$ cat src/rtl/decoder_3to8_buf.sv
// ---------------------------------------------------------------------------
// decoder_3to8_buf
//
// Purpose:
//   Decodes a 3-bit encoded index (e, v) into a one-hot 8-bit word and buffers
//   the decoded words in a 2-entry FIFO with valid/ready handshakes on both
//   sides. Decoding happens when a word is written, so the FIFO holds decoded
//   words. The block also counts accepted words, and separately counts
//   accepted words with v=0.
//
// Ports:
//   clk        in   1      rising-edge clock
//   rst_n      in   1      asynchronous active-low reset
//   e          in   [0:2]  encoded index, e[0] is MSB, n = 0..7
//   v          in   1      1: line n active; 0: no line active (d = 0)
//   in_valid   in   1      upstream word (e, v) present
//   in_ready   out  1      block can accept a word (level < 2)
//   d          out  [0:7]  head decoded word, d[0] is MSB; 0 when empty
//   out_valid  out  1      d holds a valid word (level > 0)
//   out_ready  in   1      downstream accepts d this cycle
//   level      out  [1:0]  buffer occupancy 0..2
//   count      out  [7:0]  accepted words since reset, modulo 256
//   zero_cnt   out  [7:0]  accepted words with v=0, modulo 256
// ---------------------------------------------------------------------------
module decoder_3to8_buf (
   input  logic       clk,
   input  logic       rst_n,
   input  logic [0:2] e,
   input  logic       v,
   input  logic       in_valid,
   output logic       in_ready,
   output logic [0:7] d,
   output logic       out_valid,
   input  logic       out_ready,
   output logic [1:0] level,
   output logic [7:0] count,
   output logic [7:0] zero_cnt
);

   // One-hot decode. Bit idx of a [0:7] vector is counted from the MSB, so
   // n=0 lands on d[0] (the MSB). When vld=0 the index is never used, so an
   // unknown index cannot leak into the result.
   function automatic logic [0:7] f_decode(input logic [0:2] idx, input logic vld);
      logic [0:7] res;
      res = '0;
      if (vld) begin
         res[idx] = 1'b1;
      end
      return res;
   endfunction

   logic [0:7] r_mem [0:1];
   logic       r_wp;
   logic       r_rp;
   logic [1:0] r_level;
   logic [7:0] r_count;
   logic [7:0] r_zero_cnt;

   logic       w_in_ready;
   logic       w_out_valid;
   logic       w_wr;
   logic       w_rd;
   logic [0:7] w_dec;

   // Handshake flags depend only on registered occupancy, never on out_ready.
   assign w_in_ready  = (r_level < 2'd2);
   assign w_out_valid = (r_level != 2'd0);
   assign w_wr        = in_valid & w_in_ready;
   assign w_rd        = w_out_valid & out_ready;
   assign w_dec       = f_decode(e, v);

   // Control state: pointers, occupancy and counters.
   always_ff @(posedge clk or negedge rst_n) begin
      if (!rst_n) begin
         r_wp       <= 1'b0;
         r_rp       <= 1'b0;
         r_level    <= 2'd0;
         r_count    <= 8'd0;
         r_zero_cnt <= 8'd0;
      end else begin
         if (w_wr) begin
            r_wp    <= ~r_wp;
            r_count <= r_count + 8'd1;
            if (!v) begin
               r_zero_cnt <= r_zero_cnt + 8'd1;
            end
         end
         if (w_rd) begin
            r_rp <= ~r_rp;
         end
         case ({w_wr, w_rd})
            2'b10:   r_level <= r_level + 2'd1;
            2'b01:   r_level <= r_level - 2'd1;
            default: r_level <= r_level;
         endcase
      end
   end

   // Storage holds data only; its contents are meaningless while level
   // says the slot is empty, so it carries no reset.
   always_ff @(posedge clk) begin
      if (w_wr) begin
         r_mem[r_wp] <= w_dec;
      end
   end

   // Empty buffer presents zero, so the async reset clears d immediately.
   assign d         = w_out_valid ? r_mem[r_rp] : 8'h00;
   assign in_ready  = w_in_ready;
   assign out_valid = w_out_valid;
   assign level     = r_level;
   assign count     = r_count;
   assign zero_cnt  = r_zero_cnt;

endmodule

$ cat config.mk
export PLATFORM = ihp-sg13g2
export DESIGN_NAME = decoder_3to8_buf
export DESIGN_NICKNAME = d
export VERILOG_FILES = /design/src/rtl/decoder_3to8_buf.sv
export SDC_FILE = /design/constraint.sdc
export NUM_CORES = 1
export LEC_CHECK = 0
export ABC_CLOCK_PERIOD_IN_PS = 2410
export BUFFER_PORTS_ARGS = -buffer_cell sg13g2_buf_2
export CAP_MARGIN = 15
export CORE_MARGIN = 25
export CORE_UTILIZATION = 52
export DETAILED_ROUTE_END_ITERATION = 12
export GPL_TIMING_DRIVEN = 0
export PLACE_DENSITY = 0.87
export SLEW_MARGIN = 0
export SYNTH_ARGS = -nofsm -noshare
export SYNTH_HDL_FRONTEND = slang
export SYNTH_SLANG_ARGS = --single-unit
$ cat constraint.sdc
create_clock -name clk -period 2.41 [get_ports clk]
set_clock_uncertainty 0.1 [all_clocks]
set_input_delay 0.3615 -clock clk [delete_from_list [all_inputs] [get_ports clk]]
set_output_delay 0.3615 -clock clk [all_outputs]
set_load 0.05 [all_outputs]
==> impl_metrics.py, run 1 <==
metrics = {
    "sta": {
        "fin_crit_sh": 0.682,
        "drv_fanout": 0,
        "fmax_mhz": 609,
        "final-hold-violation-count": 0,
        "setup_viol": 0,
        "fin_crit_ps": 1640,
        "fin_tns_setup_ps": 0,
        "worst_pin_slew_ps": 230,
        "max-slew-margin-rel": 0.908,
        "slew_viol_final": 0,
        "rsz0062_at_grt": "no",
    },
    "global_route": {
        "first_global_vias": 1353,
        "track_usage": 0.0500,
        "grt_max_degree": 9,
        "grt_first_pass_wirelength_mm": 8.66,
        "grt_overflow": 0,
        "antenna_found_initial": 0,
    },
    "clock_network": {
        "insertion_delay_ps": 220,
        "hold_buffers": 0,
        "clock_path_buffers": 2,
        "cts_sinks": 36,
        "htreeDepth": 3,
        "cts_tree": "built",
        "cts-resized-gates": 0,
        "cts_setup_buffers": 0,
        "path_clk_slew_ps": 40,
        "cts_buffers": 9,
        "cts_root_buf": "buf_4",
    },
    "synth": {
        "syn_inst": 158,
        "synthTopCellsByArea": "dfrbpq_1 (58%), mux2_1 (8.3%), nand2_1 (4.3%)",
        "synth_area_per_cell_um2": 19.3,
        "synth_comb_area_leader": "simple AND/OR/NAND/NOR gates",
        "ys_top_cells_by_count": "dfrbpq_1 (36), nand2_1 (18), mux2_1 (14), nand2b_1 (14), nor2_1 (10)",
        "yosysUniqueCellTypes": 21,
        "synthMuxAreaShare": 0.0832,
        "synth-xor-area-share": 0.0856,
        "synth_seq_area_share": 0.578,
        "synth.most_common_cell": "dfrbpq_1",
        "yosys.area_share.simple": 0.185,
        "synth.cell_area_mm2": 0.00305,
        "synth_compound_area_frac": 0.0428,
        "ys.warnings.count": 1,
        "yosysTopAreaCell": "dfrbpq_1",
        "ys_seq_elements": 36,
        "ys.flop_type": "dfrbpq_1",
        "yosysTopAreaCellShare": 0.578,
    },
    "power_and_ir_drop": {
        "ir_drop_mv": 4.91,
        "power.density_mw_per_mm2": 625,
        "p_leak_nw": 129,
    },
    "detailed_routing": {
        "dr_total_vias": 1306,
        "wl_metal3_mm": 2.30,
        "wl_metal2_mm": 2.99,
        "drcViolationCount": 0,
        "initialDrtViolationCount": 50,
        "metal4_length_um": 124,
        "final_antenna_net_count": 0,
        "wirelength_mm": 5.42,
        "via_per_inst": 5.68,
        "wire_per_inst_um": 23.6,
        "firstDrtPassIters": 4,
    },
    "placement": {
        "gp_routability_congestion": 0.494,
        "place_inst": 217,
        "port-buffer-count": 35,
        "dp_hpwl_mm": 4.19,
        "placed_area_mm2": 0.00354,
    },
    "worst_setup_path": {
        "startpoint_type": "flip-flop",
        "worstSetupPathType": "reg -> out",
        "cp_max_fo": 8,
        "crit_required_ps": 1950,
        "critPathCaptureType": "primary output",
        "critical_path_buf_inv_count": 3,
        "max_stage_delay_ps": 270,
        "path_common_cell": "buf_1",
        "crit_slowest_cell": "dfrbpq_1",
        "path_delay_family": "buffers and inverters",
        "cp_data_arrival_time_ps": 1180,
        "crit_chain": "buf_1 > buf_1 > nand2_1 > a21oi_1 > buf_2",
    },
    "flow_run": {
        "cap_violations": 0,
    },
    "die": {
        "initial_core_util": 0.560,
        "die_area_mm2": 0.0160,
        "core_mm2": 0.00545,
        "die_w_um": 127,
        "die_y_um": 127,
        "taps": 0,
        "rows": 19,
        "io_pins": 36,
    },
    "cells_and_area": {
        "design_area_mm2": 0.00370,
        "area_growth_syn_to_layout_pct": 21.1,
        "insertedDiodeCount": 0,
        "fin_nets": 236,
        "instances_no_fill": 230,
        "drive_gt1_frac": 0.200,
    },
    "status": {
        "outcome": "finished, final reports clean",
    },
    "min_path": {
        "hp-class": "reg -> reg",
    },
}
-- power breakdown --
part           internal (mW)  switching, mW  total, mW
clock                  0.142          0.137      0.279
combinational          0.284          0.518      0.802
sequential              1.10          0.128       1.23
-- flip-flops by register name (all words and copies together), names as in the netlist --
| name | cells |
|---|---|
| r_wp | 1 |
| zero_cnt | 8 |
| level | 2 |
| count | 8 |
| r_rp | 1 |
| r_mem | 16 |
-- worst reg2reg max path, stage delays in order (launching register included) --
cell	delay, ps
dfrbpq_1	180
buf_1	130
nand2b_1	140
buf_4	100
buf_1	140
nor2_2	230
mux2_1	220
-- through the flow --
| step | hold slack [ps] | util | total power, mW | setup WS [ps] |
|---|---|---|---|---|
| 2_1_floorplan | 163 | - | 1.79 | 1000 |
| 3_3_place_gp | 166 | 0.639 | 2.01 | 1100 |
| 3_5_place_dp | 173 | 0.651 | 2.05 | 966 |
| 4_1_cts | 184 | 0.679 | 2.33 | 759 |
| 5_1_grt | 203 | 0.679 | 2.42 | 657 |
| 6_report | 180 | 0.679 | 2.31 | 767 |
-- worst paths after layout --
path                                      endpoint  slack (ps)  depth (start not counted)                    start
min reg2reg                zero_cnt[7]$_DFFE_PN0P_         180                          1  zero_cnt[7]$_DFFE_PN0P_
min                        zero_cnt[7]$_DFFE_PN0P_         180                          1  zero_cnt[7]$_DFFE_PN0P_
min in group asynchronous  zero_cnt[6]$_DFFE_PN0P_         230                          1                    rst_n
max in group asynchronous     level[0]$_DFFE_PN0P_        1440                          3                    rst_n
max reg2reg                  r_mem[0][4]$_DFFE_PP_        1060                          6     level[1]$_DFFE_PN0P_
max                                           d[4]         770                          5         r_rp$_DFFE_PN0P_
-- per-layer routing --
layer / track usage / share of wire
Metal5: 0 / 0.0024
Metal2: 0.131 / 0.55
Metal3: 0.0756 / 0.42
Metal4: 0 / 0.023
-- final cells by class --
type | count | area, um^2
timing repair buffer | 44 | 383
buffer | 4 | 36.3
sequential | 36 | 1760
inverter | 6 | 32.7
multi-input combinational | 111 | 1210
fill | 265 | 1750
clock buffer | 9 | 131
tie | 16 | 116
clock inverter | 4 | 21.8
-- cell families after synthesis --
kind of cell    count (synthesis)
compound gates                 14
xor+xnor                       18
buf+inv                        10
flops                          36
mux                            14
other cells                     1
simple gates                   65
-- placed cells by master, fill, tap and decap left out, types with 7 or more instances in the layout --
| cell type | netlist | layout |
|---|---|---|
| buf_4 | 1 | 10 |
| a21oi_1 | 8 | 8 |
| xor2_1 | 9 | 9 |
| mux2_1 | 14 | 14 |
| nand2b_1 | 14 | 14 |
| buf_2 | 0 | 35 |
| nor2_1 | 10 | 10 |
| xnor2_1 | 9 | 9 |
| nand2_1 | 18 | 18 |
| tiehi | 1 | 16 |
| buf_1 | 3 | 12 |
| inv_1 | 6 | 10 |
| nor3_1 | 7 | 7 |
| dfrbpq_1 | 36 | 36 |
Note: power is estimated with default switching activity, not from simulation.
==> run 2, diff against run 1 <==
- ABC_AREA: not set -> 1
- ABC_CLOCK_PERIOD_IN_PS: 2410 -> 1400
- CORE_UTILIZATION: 52 -> 49
- PLACE_DENSITY: 0.87 -> 0.86
- clock period: 2.41 -> 1.4 ns (I/O delays scaled with it)
==> run 2 against run 1 <==
Effect of this change:
- power is 81% higher
- via count shrank 3.5%
- worst setup slack got worse by 670 ps
- critical path type unchanged
- hold slack worse by 130 ps
- clock-buffer cell count unchanged
- register-to-register slack lost 950 ps
- core utilization down 5.0 points
- non-clock buffer count rose by 1
- first-iteration DRC count grew 6.0%
- synthesized area decreased by 1.0%
==> impl_metrics.py, run 2 <==
metrics = {
    "sta": {
        "drv_fanout": 0,
        "rsz0062_at_grt": "no",
        "fmax_mhz": 766,
        "fin_crit_ps": 1310,
        "slew_viol_final": 0,
        "worst_pin_slew_ps": 249,
        "setup_viol": 0,
        "fin_crit_sh": 0.932,
        "max-slew-margin-rel": 0.901,
        "final-hold-violation-count": 0,
    },
    "worst_setup_path": {
        "path_delay_family": "buffers and inverters",
        "crit_slowest_cell": "dfrbpq_1",
        "critical_path_buf_inv_count": 3,
        "r2r_start": "level[1]$_DFFE_PN0P_",
        "cp_data_arrival_time_ps": 1000,
        "reg2reg_depth": 9,
        "startpoint_type": "flip-flop",
        "rr_endpoint": "r_mem[1][5]$_DFFE_PP_",
        "max_stage_delay_ps": 210,
        "cp_max_fo": 8,
        "crit_required_ps": 1090,
        "crit_chain": "nor2_2 > inv_2 > buf_2 > o21ai_1 > a21oi_1 > buf_4",
        "reg2reg_slack_ps": 110,
        "critPathCaptureType": "primary output",
        "worstSetupPathType": "reg -> out",
    },
    "detailed_routing": {
        "wl_metal2_mm": 3.44,
        "final_antenna_net_count": 0,
        "firstDrtPassIters": 4,
        "via_per_inst": 5.34,
        "initialDrtViolationCount": 53,
        "wire_per_inst_um": 23.8,
        "wirelength_mm": 5.61,
        "metal4_length_um": 110,
        "drcViolationCount": 0,
        "wl_metal3_mm": 2.06,
        "dr_total_vias": 1260,
    },
    "power_and_ir_drop": {
        "power.density_mw_per_mm2": 1130,
        "p_leak_nw": 159,
        "ir_drop_mv": 14.9,
    },
    "cells_and_area": {
        "final_common_cell": "buf_2",
        "largest_register_ffs": 16,
        "final_cell_mix": "buf_2 (36), dfrbpq_1 (34), inv_1 (23)",
        "top_register": "r_mem",
        "fill_cells": 285,
        "design_area_mm2": 0.00369,
        "insertedDiodeCount": 0,
        "instances_no_fill": 236,
        "fin_nets": 242,
        "drive_gt1_frac": 0.254,
        "area_growth_syn_to_layout_pct": 22.3,
    },
    "placement": {
        "port-buffer-count": 35,
        "dp_hpwl_mm": 4.43,
        "placed_area_mm2": 0.00350,
        "place_inst": 220,
        "gp_routability_congestion": 0.500,
    },
    "die": {
        "die_area_mm2": 0.0165,
        "die_w_um": 129,
        "initial_core_util": 0.514,
        "core_mm2": 0.00588,
        "die_y_um": 129,
        "taps": 0,
        "io_pins": 36,
        "rows": 20,
    },
    "synth": {
        "ys.flop_type": "dfrbpq_1",
        "synthTopCellsByArea": "dfrbpq_1 (58%), o21ai_1 (5.4%), mux2_1 (4.8%)",
        "synth_seq_area_share": 0.584,
        "yosysTopAreaCellShare": 0.584,
        "ys_top_cells_by_count": "dfrbpq_1 (36), inv_1 (19), o21ai_1 (18), nand2_1 (16), a21oi_1 (12)",
        "synth.cell_area_mm2": 0.00302,
        "yosysTopAreaCell": "dfrbpq_1",
        "syn_inst": 163,
        "synth_area_per_cell_um2": 18.5,
        "ys_seq_elements": 36,
        "yosysUniqueCellTypes": 26,
        "synth.most_common_cell": "dfrbpq_1",
        "ys.warnings.count": 1,
    },
    "flow_run": {
        "cap_violations": 0,
    },
    "clock_network": {
        "path_clk_slew_ps": 40,
        "cts_tree": "built",
        "clock_path_buffers": 2,
        "cts_sinks": 36,
        "insertion_delay_ps": 220,
        "cts_buffers": 9,
        "htreeDepth": 3,
        "cts_root_buf": "buf_4",
    },
    "min_path": {
        "hold_depth": 2,
        "min_to": "level[1]$_DFFE_PN0P_",
        "worstHoldStart": "out_ready",
        "hp-class": "in -> reg",
    },
    "global_route": {
        "track_usage": 0.0496,
        "grt_overflow": 0,
        "first_global_vias": 1292,
        "grt_first_pass_wirelength_mm": 8.52,
        "antenna_found_initial": 0,
        "grt_max_degree": 9,
    },
    "status": {
        "outcome": "finished, final reports clean",
    },
}
run 2: layer usage:
| layer | track usage | part of all wire | vias up |
|---|---|---|---|
| Metal5 | 0 | 0 | - |
| Metal4 | 0 | 0.020 | 0 |
| Metal3 | 0.0654 | 0.37 | 25 |
| Metal2 | 0.142 | 0.61 | 535 |
| Metal1 | - | - | 700 |
run 2: metrics by stage:
step	TNS, ps	power, mW	setup WS [ps]	util	hold WS (ps)
floorplan	0	3.17	54.1	-	180
global placement	0	3.62	237	0.586	169
detailed placement	-221	3.70	-69.7	0.595	182
CTS	0	4.18	28.5	0.622	42.1
global route	0	4.39	6.01	0.628	37.0
finish	0	4.18	94.6	0.628	52.0
run 2: how the worst max path moves through the flow:
stage | startpoint | endpoint | slack (ps) | depth (start not counted)
finish | level[0]$_DFFE_PN0P_ | d[7] | 90 | 6
global route | level[0]$_DFFE_PN0P_ | d[7] | 6 | 6
CTS | level[1]$_DFFE_PN0P_ | d[7] | 30 | 6
detailed placement | in_valid | r_mem[1][5]$_DFFE_PP_ | -70 | 9
global placement | r_rp$_DFFE_PN0P_ | d[1] | 240 | 5
floorplan | level[1]$_DFFE_PN0P_ | d[0] | 50 | 4
run 2: repair_timing:
action	CTS	global route
hold buffers	0	0
gates cloned	0	0
setup buffers	1	3
resized for setup	3	4
setup endpoints to repair	9	7
run 2: final cells by class:
class / count / area, um^2 / area share
Sequential cell: 36 / 1770 / 0.478
Multi-Input combinational cell: 101 / 1070 / 0.289
Timing Repair Buffer: 46 / 412 / 0.111
Clock buffer: 9 / 131 / 0.0354
Inverter: 21 / 122 / 0.0329
Tie cell: 16 / 116 / 0.0314
Buffer: 3 / 56.2 / 0.0152
Clock inverter: 4 / 21.8 / 0.00589
run 2: power by group:
part | internal [mW] | total (mW) | switching [mW]
clock | 0.244 | 0.478 | 0.235
combinational | 0.533 | 1.65 | 1.12
sequential | 1.88 | 2.06 | 0.177
run 2: cell families after synthesis:
| group | Yosys count | share of synthesized area |
|---|---|---|
| AOI/OAI and AO/OA | 31 | 0.0949 |
| xor gates and xnor gates | 13 | 0.0625 |
| muxes | 8 | 0.0480 |
| and+or+nand+nor | 49 | 0.147 |
| other | 1 | 0.00240 |
| buffers and inverters | 25 | 0.0613 |
| DFF | 36 | 0.584 |
==> run 3, diff against run 2 <==
- ABC_AREA: 1 -> 0
- SLEW_MARGIN: 0 -> 10
==> run 3 against run 2 <==
Effect of this change:
- maximum frequency increased by 0.57%
- combinational power decreased by 14%
- final area increased by 0.88%
- final cell count decreased by 2.5%
- clock-buffer cell count unchanged
- clock power about the same
- power decreased by 4.2%
- via count increased by 1.2%
- critical endpoint is now d[1]
- largest cell class unchanged
==> impl_metrics.py, run 3 (synthesized netlist as in run 1, its figures left out) <==
metrics = {
    "status": {
        "outcome": "finished, final reports clean",
    },
    "detailed_routing": {
        "firstDrtPassIters": 4,
        "via_per_inst": 5.54,
        "dr_total_vias": 1275,
        "wirelength_mm": 5.39,
        "wire_per_inst_um": 23.4,
        "initialDrtViolationCount": 58,
        "drcViolationCount": 0,
        "final_antenna_net_count": 0,
    },
    "die": {
        "rows": 20,
        "initial_core_util": 0.516,
        "core_mm2": 0.00591,
        "die_y_um": 129,
        "die_w_um": 129,
        "taps": 0,
        "io_pins": 36,
        "die_area_mm2": 0.0166,
    },
    "power_and_ir_drop": {
        "power.density_mw_per_mm2": 1080,
        "p_int_mw": 2.66,
        "pwr-share-seq": 0.528,
        "combPwrFrac": 0.353,
        "clkPwrFrac": 0.119,
        "p_leak_nw": 157,
        "ir_drop_mv": 6.24,
        "p_sw_frac": 0.336,
        "power.net_switching_mw": 1.35,
    },
    "placement": {
        "dp_hpwl_mm": 4.07,
        "gp_routability_congestion": 0.494,
        "port-buffer-count": 35,
        "dp_slack_ps": 82.8,
    },
    "cells_and_area": {
        "insertedDiodeCount": 0,
        "final_core_util": 0.630,
        "drive_gt1_frac": 0.222,
        "fill_cells": 298,
        "area_growth_syn_to_layout_pct": 22.1,
        "fin_nets": 236,
        "top_register": "r_mem",
        "final_cell_mix": "buf_2 (35), dfrbpq_1 (35), nand2_1 (18)",
        "largest_register_ffs": 16,
    },
    "clock_network": {
        "clock_path_buffers": 2,
        "htreeDepth": 3,
        "insertion_delay_ps": 220,
        "cts_sinks": 36,
        "path_clk_slew_ps": 40,
        "hold_buffers": 0,
        "cts_root_buf": "buf_4",
        "cts_buffers": 9,
        "cts_tree": "built",
    },
    "worst_setup_path": {
        "path_common_cell": "buf_4",
        "startpoint_type": "flip-flop",
        "reg2reg_depth": 6,
        "crit_required_ps": 1090,
        "critPathCaptureType": "primary output",
        "path_delay_family": "buffers and inverters",
        "crit_slowest_cell": "dfrbpq_2",
        "worstSetupPathType": "reg -> out",
        "cp_max_fo": 8,
        "critical_path_buf_inv_count": 3,
        "crit_chain": "buf_2 > buf_4 > nand2_1 > a21oi_1 > buf_4",
        "cp_data_arrival_time_ps": 990,
        "path_depth": 5,
        "max_stage_delay_ps": 240,
    },
    "sta": {
        "fin_crit_sh": 0.927,
        "drv_fanout": 0,
        "setup_viol": 0,
        "slew_viol_final": 0,
        "fmax_mhz": 770,
        "worst_pin_slew_ps": 231,
        "finalWorstSetupSlack_ps": 102,
        "final-hold-violation-count": 0,
        "rsz0062_at_grt": "yes",
        "fin_crit_ps": 1300,
        "max-slew-margin-rel": 0.908,
    },
    "min_path": {
        "hold_depth": 2,
        "hp-class": "in -> reg",
    },
    "global_route": {
        "first_global_vias": 1355,
        "track_usage": 0.0472,
        "grt_max_degree": 9,
        "grt_overflow": 0,
        "antenna_found_initial": 0,
        "grt_first_pass_wirelength_mm": 8.24,
    },
    "flow_run": {
        "cap_violations": 0,
    },
}
==> run 3: area by class of cell <==
class	instances	area (um^2)	area share
buffer	4	38.1	0.0102
tie	16	116	0.0312
clock inverter	4	21.8	0.00584
inverter	6	32.7	0.00876
clock buffer	9	131	0.0351
timing repair buffer	44	410	0.110
multi-input combinational	111	1210	0.325
sequential	36	1770	0.474
==> run 3: worst reg2reg max path, stage by stage (launching register included) <==
cell and delay [ps]:
dfrbpq_1 180, buf_2 110, nand2b_1 100, buf_4 90
buf_1 150, nor2_2 230, mux2_1 210
==> run 3: through the flow <==
stage	instances	hold WS (ps)	cell area (um^2)	power, mW	setup TNS, ps
detailed placement	217	172	3540	3.53	0
CTS	230	54.0	3700	4.02	0
global placement	208	165	3480	3.46	0
global route	230	38.9	3730	4.21	-10.9
floorplan	173	163	3160	3.08	0
finish	230	63.0	3730	4.01	0
==> run 3: path summary, 6_finish.rpt <==
check | start | to | slack [ps]
worst max-delay path | r_rp$_DFFE_PN0P_ | d[1] | 100
worst min-delay path | out_ready | level[1]$_DFFE_PN0P_ | 60
worst min register to register | count[7]$_DFFE_PN0P_ | count[7]$_DFFE_PN0P_ | 180
worst max register to register | level[1]$_DFFE_PN0P_ | r_mem[0][1]$_DFFE_PP_ | 110
max in group asynchronous | rst_n | level[0]$_DFFE_PN0P_ | 610
min in group asynchronous | rst_n | zero_cnt[6]$_DFFE_PN0P_ | 70
==> run 3: routing by layer <==
metal | vias up | wire length [um] | GRT usage
Metal2 | 573 | 3140 | 0.123
Metal1 | 684 | - | -
Metal5 | - | 0 | 0
Metal4 | 0 | 85 | 0
Metal3 | 18 | 2160 | 0.0718
==> run 3: what timing repair did <==
action	in CTS	in global routing
setup endpoints to repair	7	15
setup buffers	0	0
gates cloned	0	0
resized for setup	3	6
pin swaps	0	0
==> run 3: power groups by stage <==
stage	logic [mW]	clock network (mW)	registers, mW
2_1_floorplan	0.617	0	2.46
3_3_place_gp	1.33	0	2.13
3_5_place_dp	1.40	0	2.13
4_1_cts	1.41	0.486	2.12
5_1_grt	1.52	0.528	2.16
6_report	1.42	0.476	2.12
